This run uses the ASAP7 PDK with modified .lib files. The gates' delay, capacitance and power values were changed, so the results differ from those of the original ASAP7. The other PDK files (.lef, .gds, wire RC) are unchanged.

$ cat src/rtl/stream_packer.sv
// stream_packer: narrow-to-wide valid/ready stream packer.
// Gathers RATIO consecutive IN_WIDTH beats into one output word, or fewer when
// in_last closes a short packet. A spare-word register sits behind the output
// register so in_ready depends only on a flop (plus reset), never on out_ready.
//
// Ports:
//   clk        rising-edge clock
//   rst        synchronous active-high reset
//   in_valid   input beat valid
//   in_ready   input beat accepted when in_valid && in_ready
//   in_data    input beat (IN_WIDTH)
//   in_last    beat ends a packet, forces word emission
//   out_valid  output word valid
//   out_ready  downstream accepts the word
//   out_data   packed word, beat k at [k*IN_WIDTH +: IN_WIDTH]
//   out_keep   bit k set when beat k is populated
//   out_last   word closes a packet
module stream_packer #(
    parameter int unsigned IN_WIDTH = 8,
    parameter int unsigned RATIO    = 4
) (
    input  logic                      clk,
    input  logic                      rst,
    input  logic                      in_valid,
    output logic                      in_ready,
    input  logic [IN_WIDTH-1:0]       in_data,
    input  logic                      in_last,
    output logic                      out_valid,
    input  logic                      out_ready,
    output logic [IN_WIDTH*RATIO-1:0] out_data,
    output logic [RATIO-1:0]          out_keep,
    output logic                      out_last
);

    localparam int unsigned OUT_WIDTH = IN_WIDTH * RATIO;
    localparam int unsigned CW        = $clog2(RATIO);

    // Accumulator
    logic [OUT_WIDTH-1:0] acc_data_q, acc_data_d;
    logic [RATIO-1:0]     acc_keep_q, acc_keep_d;
    logic [CW-1:0]        cnt_q, cnt_d;

    // Spare word register
    logic                 acc_full_q, acc_full_d;
    logic [OUT_WIDTH-1:0] spare_data_q, spare_data_d;
    logic [RATIO-1:0]     spare_keep_q, spare_keep_d;
    logic                 spare_last_q, spare_last_d;

    // Output register
    logic                 out_valid_q, out_valid_d;
    logic [OUT_WIDTH-1:0] out_data_q, out_data_d;
    logic [RATIO-1:0]     out_keep_q, out_keep_d;
    logic                 out_last_q, out_last_d;

    // Accumulator merged with the current beat
    logic [OUT_WIDTH-1:0] word_data;
    logic [RATIO-1:0]     word_keep;
    logic                 accept;
    logic                 complete;

    // in_ready comes from the spare-full flop only; reset forces it low
    assign in_ready  = !acc_full_q && !rst;
    assign out_valid = out_valid_q;
    assign out_data  = out_data_q;
    assign out_keep  = out_keep_q;
    assign out_last  = out_last_q;

    // Next-state logic for accumulator, spare and output registers
    always_comb begin
        acc_data_d   = acc_data_q;
        acc_keep_d   = acc_keep_q;
        cnt_d        = cnt_q;
        acc_full_d   = acc_full_q;
        spare_data_d = spare_data_q;
        spare_keep_d = spare_keep_q;
        spare_last_d = spare_last_q;
        out_valid_d  = out_valid_q;
        out_data_d   = out_data_q;
        out_keep_d   = out_keep_q;
        out_last_d   = out_last_q;
        word_data    = acc_data_q;
        word_keep    = acc_keep_q;

        for (int unsigned k = 0; k < RATIO; k++) begin
            if (cnt_q == CW'(k)) begin
                word_data[k*IN_WIDTH +: IN_WIDTH] = in_data;
                word_keep[k]                      = 1'b1;
            end
        end

        accept   = in_valid && in_ready;
        complete = accept && (in_last || (cnt_q == CW'(RATIO - 1)));

        // Accumulator: clear lanes on completion so short words read 0 above the last lane
        if (accept) begin
            if (complete) begin
                acc_data_d = '0;
                acc_keep_d = '0;
                cnt_d      = '0;
            end else begin
                acc_data_d = word_data;
                acc_keep_d = word_keep;
                cnt_d      = cnt_q + CW'(1);
            end
        end

        // Word routing; no accept can happen while the spare is full
        if (acc_full_q) begin
            if (out_ready) begin
                out_valid_d = 1'b1;
                out_data_d  = spare_data_q;
                out_keep_d  = spare_keep_q;
                out_last_d  = spare_last_q;
                acc_full_d  = 1'b0;
            end
        end else if (complete) begin
            if (!out_valid_q || out_ready) begin
                out_valid_d = 1'b1;
                out_data_d  = word_data;
                out_keep_d  = word_keep;
                out_last_d  = in_last;
            end else begin
                spare_data_d = word_data;
                spare_keep_d = word_keep;
                spare_last_d = in_last;
                acc_full_d   = 1'b1;
            end
        end else if (out_ready) begin
            out_valid_d = 1'b0;
        end
    end

    // State registers with synchronous reset
    always_ff @(posedge clk) begin
        if (rst) begin
            acc_data_q   <= '0;
            acc_keep_q   <= '0;
            cnt_q        <= '0;
            acc_full_q   <= 1'b0;
            spare_data_q <= '0;
            spare_keep_q <= '0;
            spare_last_q <= 1'b0;
            out_valid_q  <= 1'b0;
            out_data_q   <= '0;
            out_keep_q   <= '0;
            out_last_q   <= 1'b0;
        end else begin
            acc_data_q   <= acc_data_d;
            acc_keep_q   <= acc_keep_d;
            cnt_q        <= cnt_d;
            acc_full_q   <= acc_full_d;
            spare_data_q <= spare_data_d;
            spare_keep_q <= spare_keep_d;
            spare_last_q <= spare_last_d;
            out_valid_q  <= out_valid_d;
            out_data_q   <= out_data_d;
            out_keep_q   <= out_keep_d;
            out_last_q   <= out_last_d;
        end
    end

endmodule

$ cat config.mk
export PLATFORM = asap7
export DESIGN_NAME = stream_packer
export DESIGN_NICKNAME = d
export VERILOG_FILES = /design/src/rtl/stream_packer.sv
export SDC_FILE = /design/constraint.sdc
export NUM_CORES = 1
export LEC_CHECK = 0
export ABC_AREA = 1
export BC_NLDM_LIB_FILES = /design/modified/asap7sc7p5t_AO_RVT_FF_nldm_211120.lib /design/modified/asap7sc7p5t_INVBUF_RVT_FF_nldm_220122.lib /design/modified/asap7sc7p5t_OA_RVT_FF_nldm_211120.lib /design/modified/asap7sc7p5t_SIMPLE_RVT_FF_nldm_211120.lib /design/modified/asap7sc7p5t_SEQ_RVT_FF_nldm_220123.lib
export BUFFER_PORTS_ARGS = -buffer_cell BUFx2_ASAP7_75t_R
export CORE_UTILIZATION = 25
export CORNER = BC
export CTS_CLUSTER_SIZE = 25
export DETAILED_ROUTE_END_ITERATION = 8
export PLACE_DENSITY = 0.41
export SLEW_MARGIN = 20
export SYNTH_ARGS = -nofsm -noshare
export SYNTH_HDL_FRONTEND = slang
export SYNTH_SLANG_ARGS = --single-unit
$ cat constraint.sdc
# times in ps, capacitances in fF
create_clock -name clk -period 220 [get_ports clk]
set_input_delay 33 -clock clk [delete_from_list [all_inputs] [get_ports clk]]
set_output_delay 33 -clock clk [all_outputs]
set_load 5 [all_outputs]
$ cat asap7_excerpts/config.mk
# Excerpt of asap7/config.mk
# A value set with ?= is a default, which the design's own settings replace.
export DONT_USE_CELLS          = *x1p*_ASAP7* *xp*_ASAP7*
export DONT_USE_CELLS          += SDF* ICG*
export IO_PLACER_H             ?= M4
export IO_PLACER_V             ?= M5
export PLACE_DENSITY ?= 0.60
export MIN_ROUTING_LAYER       ?= M2
export MIN_CLK_ROUTING_LAYER   ?= M4
export MAX_ROUTING_LAYER       ?= M7
$ cat asap7_excerpts/tech.lef
# Excerpt of asap7/lef/asap7_tech_1x_201209.lef
LAYER M1
  TYPE ROUTING ;
  DIRECTION VERTICAL ;
  PITCH 0.036 ;
  WIDTH 0.018 ;
END M1
LAYER M2
  TYPE ROUTING ;
  DIRECTION HORIZONTAL ;
  WIDTH 0.018 ;
  PITCH 0.045 0.036 ;
END M2
LAYER M3
  TYPE ROUTING ;
  DIRECTION VERTICAL ;
  PITCH 0.036 ;
  WIDTH 0.018 ;
END M3
LAYER M4
  TYPE ROUTING ;
  DIRECTION HORIZONTAL ;
  PITCH 0.048 ;
  WIDTH 0.024 ;
END M4
LAYER M5
  TYPE ROUTING ;
  DIRECTION VERTICAL ;
  PITCH 0.048 ;
  WIDTH 0.024 ;
END M5
LAYER M6
  TYPE ROUTING ;
  DIRECTION HORIZONTAL ;
  PITCH 0.064 ;
  WIDTH 0.032 ;
END M6
LAYER M7
  TYPE ROUTING ;
  DIRECTION VERTICAL ;
  PITCH 0.064 ;
  WIDTH 0.032 ;
  TYPE ROUTING ;
  DIRECTION VERTICAL ;
END M7
# Excerpt of asap7/lef/asap7sc7p5t_28_R_1x_220121a.lef
SITE asap7sc7p5t
  CLASS CORE ;
  SIZE 0.054 BY 0.270 ;
END asap7sc7p5t
$ cat asap7_excerpts/setRC.tcl
# Excerpt of asap7/setRC.tcl
# Resistance in kohm and capacitance in fF, per um of wire. Final timing uses extracted values instead.
set_layer_rc -layer M2 -resistance 4.62311E-02 -capacitance 1.84542E-01
set_layer_rc -layer M3 -resistance 3.63251E-02 -capacitance 1.53955E-01
set_layer_rc -layer M4 -resistance 2.03083E-02 -capacitance 1.89434E-01
set_layer_rc -layer M5 -resistance 1.93005E-02 -capacitance 1.71593E-01
set_layer_rc -layer M6 -resistance 1.18619E-02 -capacitance 1.76146E-01
set_layer_rc -layer M7 -resistance 1.25311E-02 -capacitance 1.47030E-01
set_wire_rc -signal -resistance 3.23151E-02 -capacitance 1.73323E-01
set_wire_rc -clock -resistance 5.13971E-02 -capacitance 1.44549E-01
$ cat asap7_excerpts/modified/cells.lib
/* modified .lib: these are not the original PDK's values */
/* An excerpt, not the whole library; the values are the modified ones that the flow read. Cells:
   for some kinds of gate, the type with the most instances after synthesis (run 1). Some cells of
   the worst setup path after layout (run 1) are included. Delay tables are given for some arcs of
   that path, cut to the rows and columns near its slews and loads. The other tables are samples,
   cut to their first index points. All files have the units and conditions of the first. Everything
   else is left out. */
/* /design/modified/asap7sc7p5t_AO_RVT_FF_nldm_211120.lib (modified) */
library (asap7sc7p5t_AO_RVT_FF_nldm_211120) {
  delay_model : table_lookup;
  capacitive_load_unit (1,ff);
  leakage_power_unit : "1pW";
  time_unit : "1ps";
  voltage_unit : "1V";
  nom_voltage : 0.77;
  lu_table_template (delay_template_7x7_x1) {
    variable_1 : input_net_transition;
    variable_2 : total_output_net_capacitance;
  }
  cell (AO21x1_ASAP7_75t_R) {
    area : 0.08748;
    leakage_power () {
      value : 116.461;
    }
    pin (Y) {
      direction : output;
      function : "(A1 * A2) + (B)";
      timing () {
        related_pin : "A1";
        timing_sense : positive_unate;
        timing_type : combinational;
        cell_rise (delay_template_7x7_x1) {
          index_1 ("5, 10");
          index_2 ("0.72, 1.44, 2.88");
          values ( \
            "17.3508, 20.5516, 26.2848", \
            "18.5862, 21.7923, 27.5178" \
          );
        }
      }
    }
    pin (A1) {
      direction : input;
      capacitance : 0.570407;
    }
    pin (A2) {
      direction : input;
      capacitance : 0.583439;
    }
    pin (B) {
      direction : input;
      capacitance : 0.583706;
    }
  }
}
/* /design/modified/asap7sc7p5t_INVBUF_RVT_FF_nldm_220122.lib (modified) */
library (asap7sc7p5t_INVBUF_RVT_FF_nldm_211120) {
  lu_table_template (delay_template_7x7_x1) {
    variable_1 : input_net_transition;
    variable_2 : total_output_net_capacitance;
  }
  power_lut_template (power_template_7x7_x1) {
    variable_1 : input_transition_time;
    variable_2 : total_output_net_capacitance;
  }
  cell (BUFx2_ASAP7_75t_R) {
    area : 0.0729;
    leakage_power () {
      value : 196.572;
    }
    pin (Y) {
      direction : output;
      function : "A";
      timing () {
        related_pin : "A";
        timing_sense : positive_unate;
        timing_type : combinational;
        cell_fall (delay_template_7x7_x1) {
          index_1 ("10, 20, 40");
          index_2 ("1.44, 2.88, 5.76");
          values ( \
            "16.386, 18.7972, 22.9241", \
            "19.7929, 22.2135, 26.3434", \
            "24.9753, 27.537, 31.8077" \
          );
        }
      }
    }
    pin (A) {
      direction : input;
      capacitance : 0.652057;
    }
  }
  cell (INVx1_ASAP7_75t_R) {
    area : 0.04374;
    leakage_power () {
      value : 59.0353;
    }
    pin (Y) {
      direction : output;
      function : "!A";
      internal_power () {
        related_pin : "A";
        rise_power (power_template_7x7_x1) {
          index_1 ("5, 10");
          index_2 ("0.72, 1.44");
          values ( \
            "0.135819, 0.139881", \
            "0.130771, 0.133215" \
          );
        }
      }
    }
    pin (A) {
      direction : input;
      capacitance : 0.594833;
    }
  }
  cell (INVx3_ASAP7_75t_R) {
    area : 0.0729;
    pin (Y) {
      direction : output;
      function : "!A";
      timing () {
        related_pin : "A";
        timing_sense : negative_unate;
        timing_type : combinational;
        cell_rise (delay_template_7x7_x1) {
          index_1 ("40, 80");
          index_2 ("1.44, 2.88, 5.76");
          values ( \
            "7.75344, 10.2554, 14.1294", \
            "10.4704, 13.7704, 19.0059" \
          );
        }
      }
    }
    pin (A) {
      direction : input;
      capacitance : 1.70472;
    }
  }
}
/* /design/modified/asap7sc7p5t_OA_RVT_FF_nldm_211120.lib (modified) */
library (asap7sc7p5t_OA_RVT_FF_nldm_211120) {
  lu_table_template (delay_template_7x7_x1) {
    variable_1 : input_net_transition;
    variable_2 : total_output_net_capacitance;
  }
  power_lut_template (power_template_7x7_x1) {
    variable_1 : input_transition_time;
    variable_2 : total_output_net_capacitance;
  }
  cell (OAI21x1_ASAP7_75t_R) {
    area : 0.11664;
    leakage_power () {
      value : 184.981;
    }
    pin (Y) {
      direction : output;
      function : "(!A1 * !A2) + (!B)";
      timing () {
        related_pin : "A1";
        timing_sense : negative_unate;
        timing_type : combinational;
        cell_rise (delay_template_7x7_x1) {
          index_1 ("5, 10, 20");
          index_2 ("0.72, 1.44, 2.88");
          values ( \
            "6.40424, 8.01363, 11.1275", \
            "7.6688, 9.25294, 12.3763", \
            "9.7792, 11.7386, 15.0843" \
          );
        }
      }
      internal_power () {
        related_pin : "B";
        when : "(!A1 * A2)";
        rise_power (power_template_7x7_x1) {
          index_1 ("5, 10");
          index_2 ("0.72, 1.44");
          values ( \
            "0.421431, 0.42958", \
            "0.411668, 0.416585" \
          );
        }
      }
    }
    pin (A1) {
      direction : input;
      capacitance : 1.07811;
    }
    pin (A2) {
      direction : input;
      capacitance : 0.93866;
    }
    pin (B) {
      direction : input;
      capacitance : 1.19963;
    }
  }
}
/* /design/modified/asap7sc7p5t_SIMPLE_RVT_FF_nldm_211120.lib (modified) */
library (asap7sc7p5t_SIMPLE_RVT_FF_nldm_250407) {
  lu_table_template (delay_template_7x7) {
    variable_1 : input_net_transition;
    variable_2 : total_output_net_capacitance;
  }
  cell (AND2x2_ASAP7_75t_R) {
    area : 0.08748;
    cell_leakage_power : 236.699;
    leakage_power () {
      value : 236.699;
    }
    pin (Y) {
      direction : output;
      function : "(A * B)";
      timing () {
        related_pin : "A";
        timing_sense : positive_unate;
        timing_type : combinational;
        cell_rise (delay_template_7x7) {
          index_1 ("5, 10, 20");
          index_2 ("1.44, 2.88, 5.76");
          values ( \
            "12.1676, 14.2511, 17.8451", \
            "12.9798, 15.0613, 18.6505", \
            "14.4292, 16.5217, 20.1216" \
          );
        }
      }
    }
    pin (A) {
      direction : input;
      capacitance : 0.718219;
    }
    pin (B) {
      direction : input;
      capacitance : 0.732804;
    }
  }
  cell (NAND2x1_ASAP7_75t_R) {
    area : 0.08748;
    cell_leakage_power : 181.097;
    leakage_power () {
      value : 181.097;
    }
    pin (Y) {
      direction : output;
      function : "(!A) + (!B)";
      timing () {
        related_pin : "A";
        timing_sense : negative_unate;
        timing_type : combinational;
        cell_rise (delay_template_7x7) {
          index_1 ("5, 10, 20");
          index_2 ("0.72, 1.44");
          values ( \
            "9.30593, 11.7086", \
            "11.2728, 13.6898", \
            "14.7532, 17.6291" \
          );
        }
      }
    }
    pin (A) {
      direction : input;
      capacitance : 0.971082;
    }
    pin (B) {
      direction : input;
      capacitance : 0.972495;
    }
  }
  cell (NOR2x1_ASAP7_75t_R) {
    area : 0.08748;
    cell_leakage_power : 122.481;
    leakage_power () {
      value : 122.481;
    }
    pin (Y) {
      direction : output;
      function : "(!A * !B)";
    }
    pin (A) {
      direction : input;
      capacitance : 1.40538;
    }
    pin (B) {
      direction : input;
      capacitance : 1.42441;
    }
  }
  cell (NOR2x2_ASAP7_75t_R) {
    area : 0.1458;
    pin (Y) {
      direction : output;
      function : "(!A * !B)";
      timing () {
        related_pin : "B";
        timing_sense : negative_unate;
        timing_type : combinational;
        cell_fall (delay_template_7x7) {
          index_1 ("10, 20, 40");
          index_2 ("1.44, 2.88, 5.76, 11.52");
          values ( \
            "7.20706, 9.18673, 12.7118, 19.545", \
            "8.93499, 11.553, 15.7468, 22.679", \
            "11.2469, 14.6501, 20.1329, 28.7236" \
          );
        }
      }
    }
    pin (A) {
      direction : input;
      capacitance : 2.71972;
    }
    pin (B) {
      direction : input;
      capacitance : 2.87229;
    }
  }
  cell (OR2x2_ASAP7_75t_R) {
    area : 0.08748;
    cell_leakage_power : 140.975;
    leakage_power () {
      value : 140.975;
    }
    pin (Y) {
      direction : output;
      function : "(A) + (B)";
      timing () {
        related_pin : "A";
        timing_sense : positive_unate;
        timing_type : combinational;
        cell_rise (delay_template_7x7) {
          index_1 ("5, 10, 20");
          index_2 ("1.44, 2.88");
          values ( \
            "16.7119, 19.4676", \
            "18.5379, 21.2865", \
            "21.9795, 24.7279" \
          );
        }
      }
    }
    pin (A) {
      direction : input;
      capacitance : 0.568378;
    }
    pin (B) {
      direction : input;
      capacitance : 0.566322;
    }
  }
}
/* /design/modified/asap7sc7p5t_SEQ_RVT_FF_nldm_220123.lib (modified) */
library (asap7sc7p5t_SEQ_RVT_FF_nldm_220123) {
  lu_table_template (delay_template_7x7) {
    variable_1 : input_net_transition;
    variable_2 : total_output_net_capacitance;
  }
  power_lut_template (passive_power_template_7x1) {
    variable_1 : input_transition_time;
  }
  cell (DFFHQNx1_ASAP7_75t_R) {
    area : 0.2916;
    leakage_power () {
      value : 256.187;
    }
    pin (QN) {
      direction : output;
      function : "IQN";
      timing () {
        related_pin : "CLK";
        timing_sense : non_unate;
        timing_type : rising_edge;
        cell_fall (delay_template_7x7) {
          index_1 ("5, 10, 20, 40");
          index_2 ("5.76, 11.52, 23.04");
          values ( \
            "39.3319, 50.8584, 72.1192", \
            "40.5241, 52.0392, 73.3127", \
            "42.6401, 54.1788, 75.4296", \
            "45.6975, 57.2281, 78.4891" \
          );
        }
      }
    }
    pin (CLK) {
      direction : input;
      capacitance : 0.610752;
      internal_power () {
        when : "(!D * !QN)";
        fall_power (passive_power_template_7x1) {
          index_1 ("5, 10, 20");
          values ( \
            "0.452562, 0.448909, 0.445657" \
          );
        }
      }
    }
    pin (D) {
      direction : input;
      capacitance : 0.726979;
    }
    ff (IQN,IQNN) {
      clocked_on : "CLK";
      next_state : "!D";
    }
  }
}
The following results are with the modified .lib, not the original.
Yosys cells after proc, flatten, opt, wreduce, memory -nomap -nowiden
Index checks and enable logic that the tools add are counted.
- word-level logic and storage cells: 66
- register bits after elaboration: 114
- bits of input ports: 13
- output and inout port bits: 39
- eq/ne operators: 5
- add/subtract/negate cells: 1
- multiplexer cells: 32
- bitwise gates (word level): 2
- reductions and logical operators: 15
- operators with widths (operator ; count):
    2-to-1 mux 32 bit ; 5
    2-to-1 mux 8 bit ; 4
    2-to-1 mux 4 bit ; 5
    2-to-1 mux 1 bit ; 17
    AND reduction 3 bit ; 3
    nonzero test 2 bit ; 3
    equality test 2 bit (second input constant) ; 2
    logical AND 1 bit ; 3
    logical NOT 1 bit ; 3
    != test 3 x 2 -> 1 bit (second input constant) ; 1
    adder 2 x 1 -> 2 bit (second input constant) ; 1
    equality test 2 x 1 -> 1 bit (second input constant) ; 1
    logical NOT 2 bit ; 1
    logical OR 1 bit ; 2
    2-to-1 mux 2 bit ; 1
    != test 2 bit (second input constant) ; 1
    inverter 1 bit ; 2

Depth between registers and ports, before layout
Gate-level depths: netlist (run 1).
- depth after elaboration: 6
- mapped depth: 10

Least setup slack after synthesis (run 1)
OpenSTA, ideal clock, no wires.
- path type: register to register
- start point: reg acc_full_q
- end point: reg out_data_q[10] (netlist: out_data[10])
- path slack: 46.7 ps
- setup time: 11.9 ps
- data required time: 208.1 ps
- cell stages (with the launch flop): 9
- period minus slack after synthesis: 173.3 ps
- arrival: 161.4 ps
- path through: DFFHQNx1 INVx3 NOR2x2 AND3x4 BUFx12f OAI21x1 BUFx6f OAI21x1 NOR2x1
- cells in the longest elaborated chain, start to end: 6
- elaborated cells between the ends (all ways): 9
- classes of those cells: eq/ne: 1; mux: 1; reduce/logical: 7
- RTL lines (item ; line ; text):
    start: declaration ; 44 ; logic acc_full_q, acc_full_d;
    start signal: assignment ; 151 ; acc_full_q <= acc_full_d;
    logical NOT 1 bit ; 62 ; assign in_ready = !acc_full_q && !rst;
    logical AND 1 bit ; 62 ;
    named net in_ready ; 25 ; output logic in_ready,
    logical AND 1 bit ; 91 ; accept = in_valid && in_ready;
    logical AND 1 bit ; 92 ; complete = accept && (in_last || (cnt_q == CW'(RATIO - 1)));
    nonzero test 2 bit (no line) ; n/a ;
    AND reduction 3 bit (no line) ; n/a ;
    end signal: assignment ; 156 ; out_data_q <= out_data_d;
    end: declaration ; 51 ; logic [OUT_WIDTH-1:0] out_data_q, out_data_d;
The timed path passes the listed nets, and every way through them passes these cells.
A chain may end at the register's enable or synchronous reset.

Final worst setup path (run 1)
- start point: reg acc_full_q
- end point: out in_ready
- cells in the longest elaborated chain, start to end: 2
- RTL lines (item ; line):
    logical NOT 1 bit ; 62
    logical AND 1 bit ; 62
    end: declaration ; 25
No other way between the ends.

Cells and area after synthesis (run 1), for the excerpt's cell types
- cells by type (library cell ; count ; total area (µm²)):
    OAI21x1 ; 260 ; 30.326
    INVx1 ; 171 ; 7.480
    DFFHQNx1 ; 114 ; 33.242
    NOR2x1 ; 67 ; 5.861
    BUFx2 ; 39 ; 2.843
    AND2x2 ; 32 ; 2.799
    OR2x2 ; 32 ; 2.799
    NAND2x1 ; 11 ; 0.962
    NOR2x2 ; 3 ; 0.437
    AO21x1 ; 2 ; 0.175
    INVx3 ; 2 ; 0.146
    other types (11) ; 71 ; 8.981
    all cells ; 804 ; 96.053

Cell delays on the worst setup path of the routed design (run 1)
Loads are pin plus wire capacitance. Wire resistance can move a delay away from a plain table lookup.
- path type: register to output
- launch clock arrival: 71.2 ps
- arc by arc (library cell ; timing arc ; transitions ; input wire delay (ps) ; input transition (ps) ; fanout ; load capacitance (fF) ; cell delay (ps)):
    DFFHQNx1 ; CLK->QN ; rise->fall ; 0.0 ; 12.4 ; 5 ; 8.07 ; 45.1
    INVx3 ; A->Y ; fall->rise ; 0.9 ; 40.5 ; 3 ; 5.71 ; 13.8
    NOR2x2 ; B->Y ; rise->fall ; 0.6 ; 17.7 ; 3 ; 4.00 ; 12.3
    BUFx2 ; A->Y ; fall->fall ; 0.3 ; 16.6 ; 1 ; 5.29 ; 24.1
- arrival: 169.1 ps
- data required time: 187.0 ps
- path slack: 17.9 ps

The following results are with the modified .lib, not the original.
==> run_results.csv, run 1 <==
group,metric,value,unit
sta,report.final.setup_viol,0,
detailed_routing,route.vias.total,6438,
sta,fmax,4.95,GHz
cells_and_area,drive_gt1_frac,0.221,
clocking,cts_sinks,114,
sta,totalNegativeSetupSlack,0,ps
detailed_routing,detailedRoute.firstPassIterationCount,2,
sta,hold_violations,0,
power_and_ir_drop,pleak,127,nW
placed_design,placement.setup.worst_slack,21.6,ps
flow_run,maxCapViolations,0,
critical_path,cp_num_buf_inv,2,
placed_design,place.gp.congestion,0.523,
sta,unrepaired_setup_endpoints_after_global_routing,"false",
clocking,clock_tree.root_cell,"BUFx4",
cells_and_area,flow.area_growth_from_synthesis,11.7,%
logic_synthesis,synth_cells,804,
detailed_routing,ant_nets,0,
critical_path,critPathTopFamily,"flip-flops",
power_and_ir_drop,design_power_total,1.57,mW
cells_and_area,finalCoreUtilization,0.282,
cells_and_area,finish.cell_count_without_fillers,1009,
sta,drv_slew,0,
global_route,globalRouteOverflowTotal,0,
detailed_routing,wire_per_inst,2.20,microns
logic_synthesis,yosysWarnings,1,
sta,final_min_period_over_clock_period,0.919,
hold_path,hold_class,"input pin to flip-flop",
critical_path,cp-end-kind,"output port",
floorplanning,num_rows,72,
sta,final_worst_slack,17.9,ps
floorplanning,number_of_placed_i_o_pins,52,
critical_path,worstPathRequired,187,ps
detailed_routing,m4_wirelength,107,microns
hold_path,worst_hold_path.num_cells,4,
detailed_routing,vias_per_cell,6.38,
cells_and_area,layout.filler_cells,1782,
cells_and_area,antenna-diode-count,0,
clocking,cts.clk_slew.worst_paths,12,ps
power_and_ir_drop,share_comb_of_total_power,0.174,
critical_path,crit_path_top_delay_cell,"DFFHQNx1",
global_route,global_route.usage.total,0.0603,
power_and_ir_drop,switchingPower,0.582,mW
critical_path,timing.critical_path.fanout_max,5,
power_and_ir_drop,power_density,14600,nW/um^2
logic_synthesis,netlist_area,96.1,sq um
floorplanning,total_die_area,467,sq um
detailed_routing,first_iter_violations,57,
sta,clock-skew-final,4.47,ps
logic_synthesis,yosysSeqAreaShare,0.346,
detailed_routing,route.final.wire_length,2.22,mm
global_route,grt_first_pass_wirelength,3.41,mm
detailed_routing,drc_errors,0,
floorplanning,chipHeight,21.6,microns
placed_design,numPortBuffers,51,
cells_and_area,fin_nets,866,
clocking,worstSkewPairLatency,71,ps
sta,timing_worst_slew_pin_value,167,ps
floorplanning,die_width,21.6,microns
sta,final.min_clock_period,202,ps
placed_design,place_hpwl,1.46,mm
detailed_routing,m2_length,1.02,mm
power_and_ir_drop,worst_ir_drop_vdd,5.19,mV
global_route,number_of_global_route_vias_before_repair,6082,
critical_path,setup.worst_path.start_class,"flip-flop",
clocking,tritoncts,"done",
status,run_status,"completed",
clocking,cts_buffer_depth,2,
logic_synthesis,ys_seq_elements,114,
floorplanning,core,380,sq um
sta,worst_slew_margin_rel,0.477,
logic_synthesis,synth_fp_nets,817,
power_and_ir_drop,sequential_group_share_of_total_power,0.330,
critical_path,setup.reg_to_reg.worst_slack,22,ps
critical_path,worst_r2r_endpoint,"out_data[13]$_SDFFE_PP0P_",
power_and_ir_drop,intPower,0.987,mW
detailed_routing,wl_m3,1.05,mm
logic_synthesis,ys_dominant_reg_cell,"DFFHQNx1",
logic_synthesis,synth.lib_cells_used.distinct,22,
critical_path,cpPeakStageDelay,45,ps
cells_and_area,multiInputGateArea,50.2,sq um
clocking,post_cts_resize_count,0,
logic_synthesis,synth.avg_cell_area,0.119,sq um
power_and_ir_drop,share_of_power_burned_in_the_clock_network,0.496,
logic_synthesis,ys_async_sr_fraction,0,
critical_path,worstSetupPathType,"flip-flop to output port",
hold_path,whs_endpoint,"acc_data_q[27]$_SDFFE_PP0P_",
power_and_ir_drop,switching_share,0.371,
critical_path,cp_cell_sequence,"INVx3, NOR2x2, BUFx2",
clocking,cts-buffers-inserted,17,
critical_path,crit_arrival,169,ps
cells_and_area,final-seq-area,33.2,sq um
critical_path,worstRegToRegCells,6,
hold_path,min-delay-start,"in_data[3]",
critical_path,r2r-start,"cnt_q[0]$_SDFFE_PP0P_",
floorplanning,initial_utilization,0.253,
clocking,h_tree_depth_reported_by_cts,4,
placed_design,dp_cells,972,
global_route,grt_max_degree,72,
-- logic make-up (layout without fill, tap and decap cells) --
logic type	Yosys count	after routing	synth area share
compound gates	295	295	0.367
buf+inv	232	293	0.132
flops	114	114	0.346
simple gates	163	163	0.155
-- what timing repair did --
item                                   CTS  global route
setup buffers                            0             0
endpoints found under the hold margin    6             1
hold buffers                             5             1
-- worst max path at each step --
stage	from	end	cells past startpoint
after floorplan	acc_full_q$_SDFF_PP0_	out_data[10]$_SDFFE_PP0P_	8
after global placement	cnt_q[1]$_SDFFE_PP0P_	out_data[3]$_SDFFE_PP0P_	6
after detailed placement	cnt_q[1]$_SDFFE_PP0P_	out_data[5]$_SDFFE_PP0P_	6
after CTS	acc_full_q$_SDFF_PP0_	in_ready	3
after global routing	acc_full_q$_SDFF_PP0_	in_ready	3
final	acc_full_q$_SDFF_PP0_	in_ready	3
-- cells in the final DEF (no fill, tap or decap), drive strengths merged, types with 2 or more instances in the layout --
| cell type | n |
|---|---|
| NAND2 | 13 |
| AND2 | 32 |
| BUF | 108 |
| OR2 | 32 |
| OAI22 | 32 |
| INV | 185 |
| DFFHQN | 114 |
| AO21 | 2 |
| AND3 | 15 |
| OAI21 | 260 |
| NOR2 | 70 |
-- Yosys cell counts (2+ instances only) --
library cell,instances,area [sq um]
OAI21x1,260,30.3
INVx1,171,7.48
DFFHQNx1,114,33.2
NOR2x1,67,5.86
BUFx2,39,2.84
AND2x2,32,2.80
OAI22x1,32,4.67
OR2x2,32,2.80
AND3x1,14,1.22
NAND2x1,11,0.962
BUFx3,8,0.700
BUFx6f,6,0.875
INVx2,4,0.233
NOR2x2,3,0.437
AO21x1,2,0.175
INVx3,2,0.146
NAND2x2,2,0.292
-- flip-flops by register name (all words and copies together), names as in the netlist --
| register | flops |
|---|---|
| acc_data_q | 32 |
| acc_keep_q | 4 |
| spare_last_q | 1 |
| spare_data_q | 32 |
| cnt_q | 2 |
| out_valid | 1 |
| spare_keep_q | 4 |
| out_data | 32 |
| acc_full_q | 1 |
| out_last | 1 |
| out_keep | 4 |
-- through the flow --
stage / hold WS [ps] / area (sq um)
global route: 1.21 / 107
CTS: 0.00935 / 107
global placement: 33.0 / 102
detailed placement: 32.6 / 102
finish: 3.30 / 107
floorplan: 31.5 / 96.1
-- layer usage --
layer  up-vias  GRT usage  part of all wire
M6           0          0                 0
M2        3584      0.148              0.46
M4          45     0.0180             0.048
M1        2631          -                 -
M7           -          0                 0
M5           0     0.0120             0.016
M3         178      0.116              0.47
-- worst min-delay path: stages --
cell and delay [ps]:
BUFx2 19, OAI21x1 14, OAI22x1 5, AND2x2 12
-- power groups by stage --
stage / registers (mW) / clock network [mW] / logic [mW]
after floorplan: 0.530 / 0 / 0.220
after global placement: 0.533 / 0 / 0.274
after detailed placement: 0.533 / 0 / 0.274
final: 0.517 / 0.779 / 0.273
after global routing: 0.518 / 0.823 / 0.290
after CTS: 0.518 / 0.794 / 0.276
-- area by class of cell --
class                   instances  share of cell area
inverters                     177              0.0732
repair buffers                 85              0.0681
multi-input cells             458               0.467
clock buffers                  23              0.0379
clock inverters                 8             0.00462
well taps                     144              0.0391
flip-flops and latches        114               0.310
No activity file was read; power rests on OpenSTA's default activity.
==> inputs of run 2 (changes only) <==
--- a/config.mk
+++ b/config.mk
@@ -13,6 +13,7 @@
 export CTS_CLUSTER_SIZE = 25
 export DETAILED_ROUTE_END_ITERATION = 8
 export PLACE_DENSITY = 0.41
+export REMOVE_ABC_BUFFERS = 1
 export SLEW_MARGIN = 20
 export SYNTH_ARGS = -nofsm -noshare
 export SYNTH_HDL_FRONTEND = slang
The following results are with the modified .lib, not the original.
==> run 2 against run 1 <==
Maximum frequency up 0.76%. Critical path depth unchanged. Worst setup slack better by 1.5 ps. Global-route usage down 0.29 points. First-iteration DRC count up 54%. Final area up 1.7%. Wire length down 5.9%. Critical path type unchanged. Highest routed layer unchanged. Clock-buffer cell count up 1.
==> run_results.csv, run 2 (synthesized netlist as in run 1, its figures left out) <==
group,metric,value,unit
sta,unrepaired_setup_endpoints_after_global_routing,"false",
clocking,cts-buffers-inserted,17,
sta,final.min_clock_period,201,ps
floorplanning,num_rows,72,
clocking,cts.clk_slew.worst_paths,12,ps
hold_path,hold_class,"input pin to flip-flop",
critical_path,cp_cell_sequence,"INVx3, NOR2x2, BUFx2",
floorplanning,die_width,21.6,microns
status,run_status,"completed",
detailed_routing,route.final.wire_length,2.09,mm
critical_path,crit_arrival,168,ps
clocking,tritoncts,"done",
hold_path,worst_hold_path.num_cells,4,
power_and_ir_drop,pleak,131,nW
clocking,worstSkewPairLatency,72,ps
sta,final_min_period_over_clock_period,0.912,
clocking,post_cts_resize_count,0,
floorplanning,number_of_placed_i_o_pins,52,
detailed_routing,m4_wirelength,74,microns
clocking,cts_buffer_depth,2,
critical_path,path_depth,3,
sta,clock-skew-final,4.00,ps
sta,timing_worst_slew_pin_value,93.2,ps
floorplanning,initial_utilization,0.253,
cells_and_area,final_common_cell,"OAI21x1",
critical_path,worstSetupPathType,"flip-flop to output port",
sta,drv_slew,0,
floorplanning,core,380,sq um
flow_run,maxCapViolations,0,
detailed_routing,wire_per_inst,2.06,microns
critical_path,r2r-start,"acc_full_q$_SDFF_PP0_",
placed_design,place_hpwl,1.46,mm
floorplanning,chipHeight,21.6,microns
critical_path,setup.reg_to_reg.worst_slack,28,ps
cells_and_area,finish.cell_count_without_fillers,1017,
placed_design,numPortBuffers,51,
sta,hold_violations,0,
clocking,h_tree_depth_reported_by_cts,4,
placed_design,dp_cells,974,
clocking,clock_tree.root_cell,"BUFx4",
cells_and_area,flow.area_growth_from_synthesis,13.6,%
detailed_routing,ant_nets,0,
critical_path,cp_num_buf_inv,2,
floorplanning,total_die_area,467,sq um
cells_and_area,drive_gt1_frac,0.231,
critical_path,cp-end-kind,"output port",
detailed_routing,detailedRoute.firstPassIterationCount,3,
clocking,ctsHoldBuffers,12,
global_route,globalRouteOverflowTotal,0,
sta,report.final.setup_viol,0,
power_and_ir_drop,design_power_total,1.71,mW
critical_path,worstRegToRegCells,7,
global_route,global_route.usage.total,0.0574,
critical_path,worst_r2r_endpoint,"out_data[27]$_SDFFE_PP0P_",
sta,worst_slew_margin_rel,0.709,
detailed_routing,drc_errors,0,
placed_design,placement.setup.worst_slack,22.3,ps
critical_path,worstPathRequired,187,ps
critical_path,critPathTopFamily,"flip-flops",
global_route,grt_max_degree,41,
critical_path,cpPeakStageDelay,46,ps
global_route,grt_first_pass_wirelength,3.27,mm
critical_path,crit_path_top_delay_cell,"DFFHQNx1",
detailed_routing,vias_per_cell,6.13,
sta,fmax,4.99,GHz
cells_and_area,fin_nets,874,
clocking,cts_sinks,114,
detailed_routing,route.vias.total,6234,
placed_design,place.gp.congestion,0.521,
critical_path,timing.critical_path.fanout_max,5,
cells_and_area,antenna-diode-count,0,
power_and_ir_drop,worst_ir_drop_vdd,5.47,mV
hold_path,min-delay-start,"in_data[5]",
global_route,number_of_global_route_vias_before_repair,6081,
detailed_routing,wl_m3,1.00,mm
detailed_routing,m2_length,963,microns
sta,totalNegativeSetupSlack,0,ps
cells_and_area,layout.cells.most_common_list,"260 x OAI21x1, 171 x INVx1, 114 x DFFHQNx1",
sta,final_worst_slack,19.4,ps
critical_path,setup.worst_path.start_class,"flip-flop",
detailed_routing,first_iter_violations,88,
power_and_ir_drop,power_density,15700,nW/um^2
hold_path,whs_endpoint,"acc_data_q[29]$_SDFFE_PP0P_",
clocking,post-cts-setup-buffers,0,
[run 2: cell types whose count changed in the layout (fill, tap and decap cells not counted), moves of 2 or more]
cell | before | now
BUFx24 | 0 | 3
INVx4 | 0 | 2
BUFx2 | 57 | 63
INVx1 | 174 | 171
BUFx4f | 6 | 4
[run 2: worst max path at each step]
stage,from,slack [ps],to
finish,acc_full_q$_SDFF_PP0_,19,in_ready
global route,acc_full_q$_SDFF_PP0_,11,in_ready
CTS,acc_full_q$_SDFF_PP0_,14,in_ready
detailed placement,rst,22,out_data[30]$_SDFFE_PP0P_
global placement,rst,24,out_data[20]$_SDFFE_PP0P_
floorplan,rst,-172,acc_data_q[0]$_SDFFE_PP0P_
[run 2: area by class of cell]
class	instances	area, sq um
repair buffers	93	7.98
fillers	1867	271
flip-flops and latches	114	33.2
inverters	177	7.86
clock inverters	7	0.539
well taps	144	4.20
multi-input cells	458	50.2
clock buffers	24	5.15
[run 2: stage by stage]
stage,util,hold slack (ps),area (sq um)
3_3_place_gp,0.270,32.6,103
4_1_cts,0.287,0.299,109
3_5_place_dp,0.270,32.4,103
6_report,0.287,3.71,109
2_1_floorplan,-,31.6,91.3
5_1_grt,0.287,0.873,109
[run 2: report_power, final]
| part | total, mW | internal, mW | switching, mW |
|---|---|---|---|
| Clock | 0.926 | 0.527 | 0.399 |
| Combinational | 0.267 | 0.0808 | 0.187 |
| Sequential | 0.517 | 0.502 | 0.0150 |
[run 2: layer usage]
layer  share of wire  global-route usage
M2              0.46               0.135
M3              0.48               0.113
M4             0.035              0.0163
M5             0.025              0.0160
M6                 0                   0
M7                 0                   0
[run 2: worst min-delay path, cell delays in order]
cell	delay (ps)
BUFx2	18
OAI21x1	14
OAI22x1	5
AND2x2	11
==> inputs of run 3 (changes only) <==
--- a/config.mk
+++ b/config.mk
@@ -8,11 +8,11 @@
 export ABC_AREA = 1
 export BC_NLDM_LIB_FILES = /design/modified/asap7sc7p5t_AO_RVT_FF_nldm_211120.lib /design/modified/asap7sc7p5t_INVBUF_RVT_FF_nldm_220122.lib /design/modified/asap7sc7p5t_OA_RVT_FF_nldm_211120.lib /design/modified/asap7sc7p5t_SIMPLE_RVT_FF_nldm_211120.lib /design/modified/asap7sc7p5t_SEQ_RVT_FF_nldm_220123.lib
 export BUFFER_PORTS_ARGS = -buffer_cell BUFx2_ASAP7_75t_R
-export CORE_UTILIZATION = 25
+export CORE_UTILIZATION = 51
 export CORNER = BC
 export CTS_CLUSTER_SIZE = 25
 export DETAILED_ROUTE_END_ITERATION = 8
-export PLACE_DENSITY = 0.41
+export PLACE_DENSITY = 0.7
 export REMOVE_ABC_BUFFERS = 1
 export SLEW_MARGIN = 20
 export SYNTH_ARGS = -nofsm -noshare
The following results are with the modified .lib, not the original.
==> run 3 against run 2 <==
Final area is 2.9% lower. Sequential power hardly changed. Via count is 3.2% higher. Largest power group unchanged. Critical endpoint is now out_data[1]$_SDFFE_PP0P_. Largest cell class unchanged.
==> run_results.csv, run 3 (synthesized netlist as in run 1, its figures left out) <==
group,metric,value,unit
clocking,post-cts-setup-buffers,0,
detailed_routing,first_iter_violations,82,
cells_and_area,finalCoreUtilization,0.575,
detailed_routing,vias_per_cell,6.68,
clocking,cts.clk_slew.worst_paths,12,ps
sta,hold_violations,0,
detailed_routing,wire_per_inst,1.84,microns
critical_path,worst_r2r_endpoint,"out_data[1]$_SDFFE_PP0P_",
sta,report.final.setup_viol,0,
clocking,cts-buffers-inserted,17,
detailed_routing,ant_nets,0,
clocking,cts_buffer_depth,2,
critical_path,worstPathRequired,281,ps
critical_path,r2r-start,"cnt_q[0]$_SDFFE_PP0P_",
critical_path,cp-end-kind,"flip-flop",
placed_design,numPortBuffers,51,
global_route,grt_first_pass_wirelength,2.97,mm
cells_and_area,layout.filler_cells,982,
critical_path,setup.worst_path.start_class,"flip-flop",
clocking,h_tree_depth_reported_by_cts,4,
clocking,worstSkewPairLatency,70,ps
floorplanning,initial_utilization,0.521,
power_and_ir_drop,share_of_power_burned_in_the_clock_network,0.502,
critical_path,worstRegToRegCells,6,
hold_path,hold_class,"input pin to flip-flop",
power_and_ir_drop,sequential_group_share_of_total_power,0.330,
clocking,clock_tree.root_cell,"BUFx4",
sta,totalNegativeSetupSlack,0,ps
hold_path,whs_endpoint,"acc_data_q[7]$_SDFFE_PP0P_",
critical_path,crit_arrival,264,ps
cells_and_area,final_common_cell,"OAI21x1",
detailed_routing,route.final.wire_length,1.77,mm
floorplanning,core,184,sq um
status,run_status,"completed",
placed_design,place.gp.congestion,0.545,
power_and_ir_drop,switching_share,0.360,
sta,fmax,4.92,GHz
power_and_ir_drop,switchingPower,0.564,mW
cells_and_area,fin_nets,863,
sta,final.min_clock_period,203,ps
hold_path,min-delay-start,"in_data[7]",
detailed_routing,detailedRoute.firstPassIterationCount,5,
detailed_routing,route.vias.total,6434,
floorplanning,num_rows,50,
global_route,global_route.usage.total,0.0927,
cells_and_area,drive_gt1_frac,0.219,
sta,worst_slew_margin_rel,0.687,
power_and_ir_drop,worst_ir_drop_vdd,5.18,mV
detailed_routing,drc_errors,0,
power_and_ir_drop,pleak,126,nW
sta,timing_worst_slew_pin_value,100,ps
sta,drv_slew,0,
clocking,cts_sinks,114,
flow_run,maxCapViolations,0,
power_and_ir_drop,intPower,1.00,mW
global_route,globalRouteOverflowTotal,0,
placed_design,place_hpwl,1.21,mm
sta,final_min_period_over_clock_period,0.923,
critical_path,timing.critical_path.fanout_max,19,
critical_path,setup.reg_to_reg.worst_slack,17,ps
hold_path,worst_hold_path.num_cells,4,
cells_and_area,flow.area_growth_from_synthesis,10.3,%
clocking,tritoncts,"done",
sta,unrepaired_setup_endpoints_after_global_routing,"false",
power_and_ir_drop,power_density,14800,nW/um^2
global_route,number_of_global_route_vias_before_repair,6243,
floorplanning,total_die_area,247,sq um
clocking,post_cts_resize_count,0,
floorplanning,chipHeight,15.7,microns
cells_and_area,antenna-diode-count,0,
critical_path,worstSetupPathType,"flip-flop to flip-flop",
power_and_ir_drop,share_comb_of_total_power,0.168,
sta,clock-skew-final,3.64,ps
global_route,grt_max_degree,43,
cells_and_area,layout.cells.most_common_list,"260 x OAI21x1, 174 x INVx1, 114 x DFFHQNx1",
floorplanning,number_of_placed_i_o_pins,52,
floorplanning,die_width,15.7,microns
[run 3: final cells by class]
| cell class | instances | area [sq um] | share of cell area |
|---|---|---|---|
| Clock buffer | 26 | 4.42 | 0.0417 |
| Clock inverter | 6 | 0.350 | 0.00330 |
| Inverter | 177 | 7.86 | 0.0742 |
| Multi-Input combinational cell | 458 | 50.2 | 0.473 |
| Sequential cell | 114 | 33.2 | 0.314 |
| Tap cell | 100 | 2.92 | 0.0275 |
| Timing Repair Buffer | 82 | 7.03 | 0.0663 |
[run 3: stage by stage]
stage,power (mW),setup WS [ps],hold slack (ps),instances,instance area (sq um)
floorplan,0.756,-172,31.6,749,91.3
global placement,0.791,20.4,32.5,924,101
detailed placement,0.794,19.0,32.5,924,101
CTS,1.58,19.9,0.296,963,106
global route,1.62,5.51,0.281,963,106
finish,1.57,16.9,3.09,963,106
[run 3: power groups by stage]
stage	Sequential [mW]	Clock (mW)	Combinational, mW
global route	0.518	0.823	0.278
global placement	0.532	0	0.259
detailed placement	0.532	0	0.262
floorplan	0.534	0	0.222
finish	0.517	0.787	0.263
CTS	0.517	0.799	0.265
[run 3: worst max path at each step]
stage | to | slack, ps | startpoint | depth (start not counted)
floorplan | acc_data_q[0]$_SDFFE_PP0P_ | -172 | rst | 6
global placement | out_data[17]$_SDFFE_PP0P_ | 20 | cnt_q[0]$_SDFFE_PP0P_ | 6
detailed placement | out_data[27]$_SDFFE_PP0P_ | 19 | acc_full_q$_SDFF_PP0_ | 7
CTS | out_data[21]$_SDFFE_PP0P_ | 20 | cnt_q[0]$_SDFFE_PP0P_ | 6
global route | out_data[3]$_SDFFE_PP0P_ | 6 | cnt_q[0]$_SDFFE_PP0P_ | 6
finish | out_data[1]$_SDFFE_PP0P_ | 17 | cnt_q[0]$_SDFFE_PP0P_ | 6
[run 3: critical path: stages (launching register included)]
cell and delay, ps:
DFFHQNx1 40, BUFx3 38, NAND2x1 60, OAI21x1 19, OAI21x1 11, OAI21x1 8, NOR2x1 10
[run 3: layer usage]
layer | vias up | routed length (microns) | track usage
M7 | - | 0 | 0
M2 | 3460 | 722 | 0.218
M6 | 0 | 0 | 0
M5 | 0 | 47 | 0.0267
M3 | 292 | 861 | 0.184
M4 | 56 | 138 | 0.0235
M1 | 2626 | - | -
[run 3: repair_timing]
item                                    4_1_cts  5_1_grt
hold buffers                                  7        0
endpoints found under the setup margin        0        0
endpoints found under the hold margin        13        0
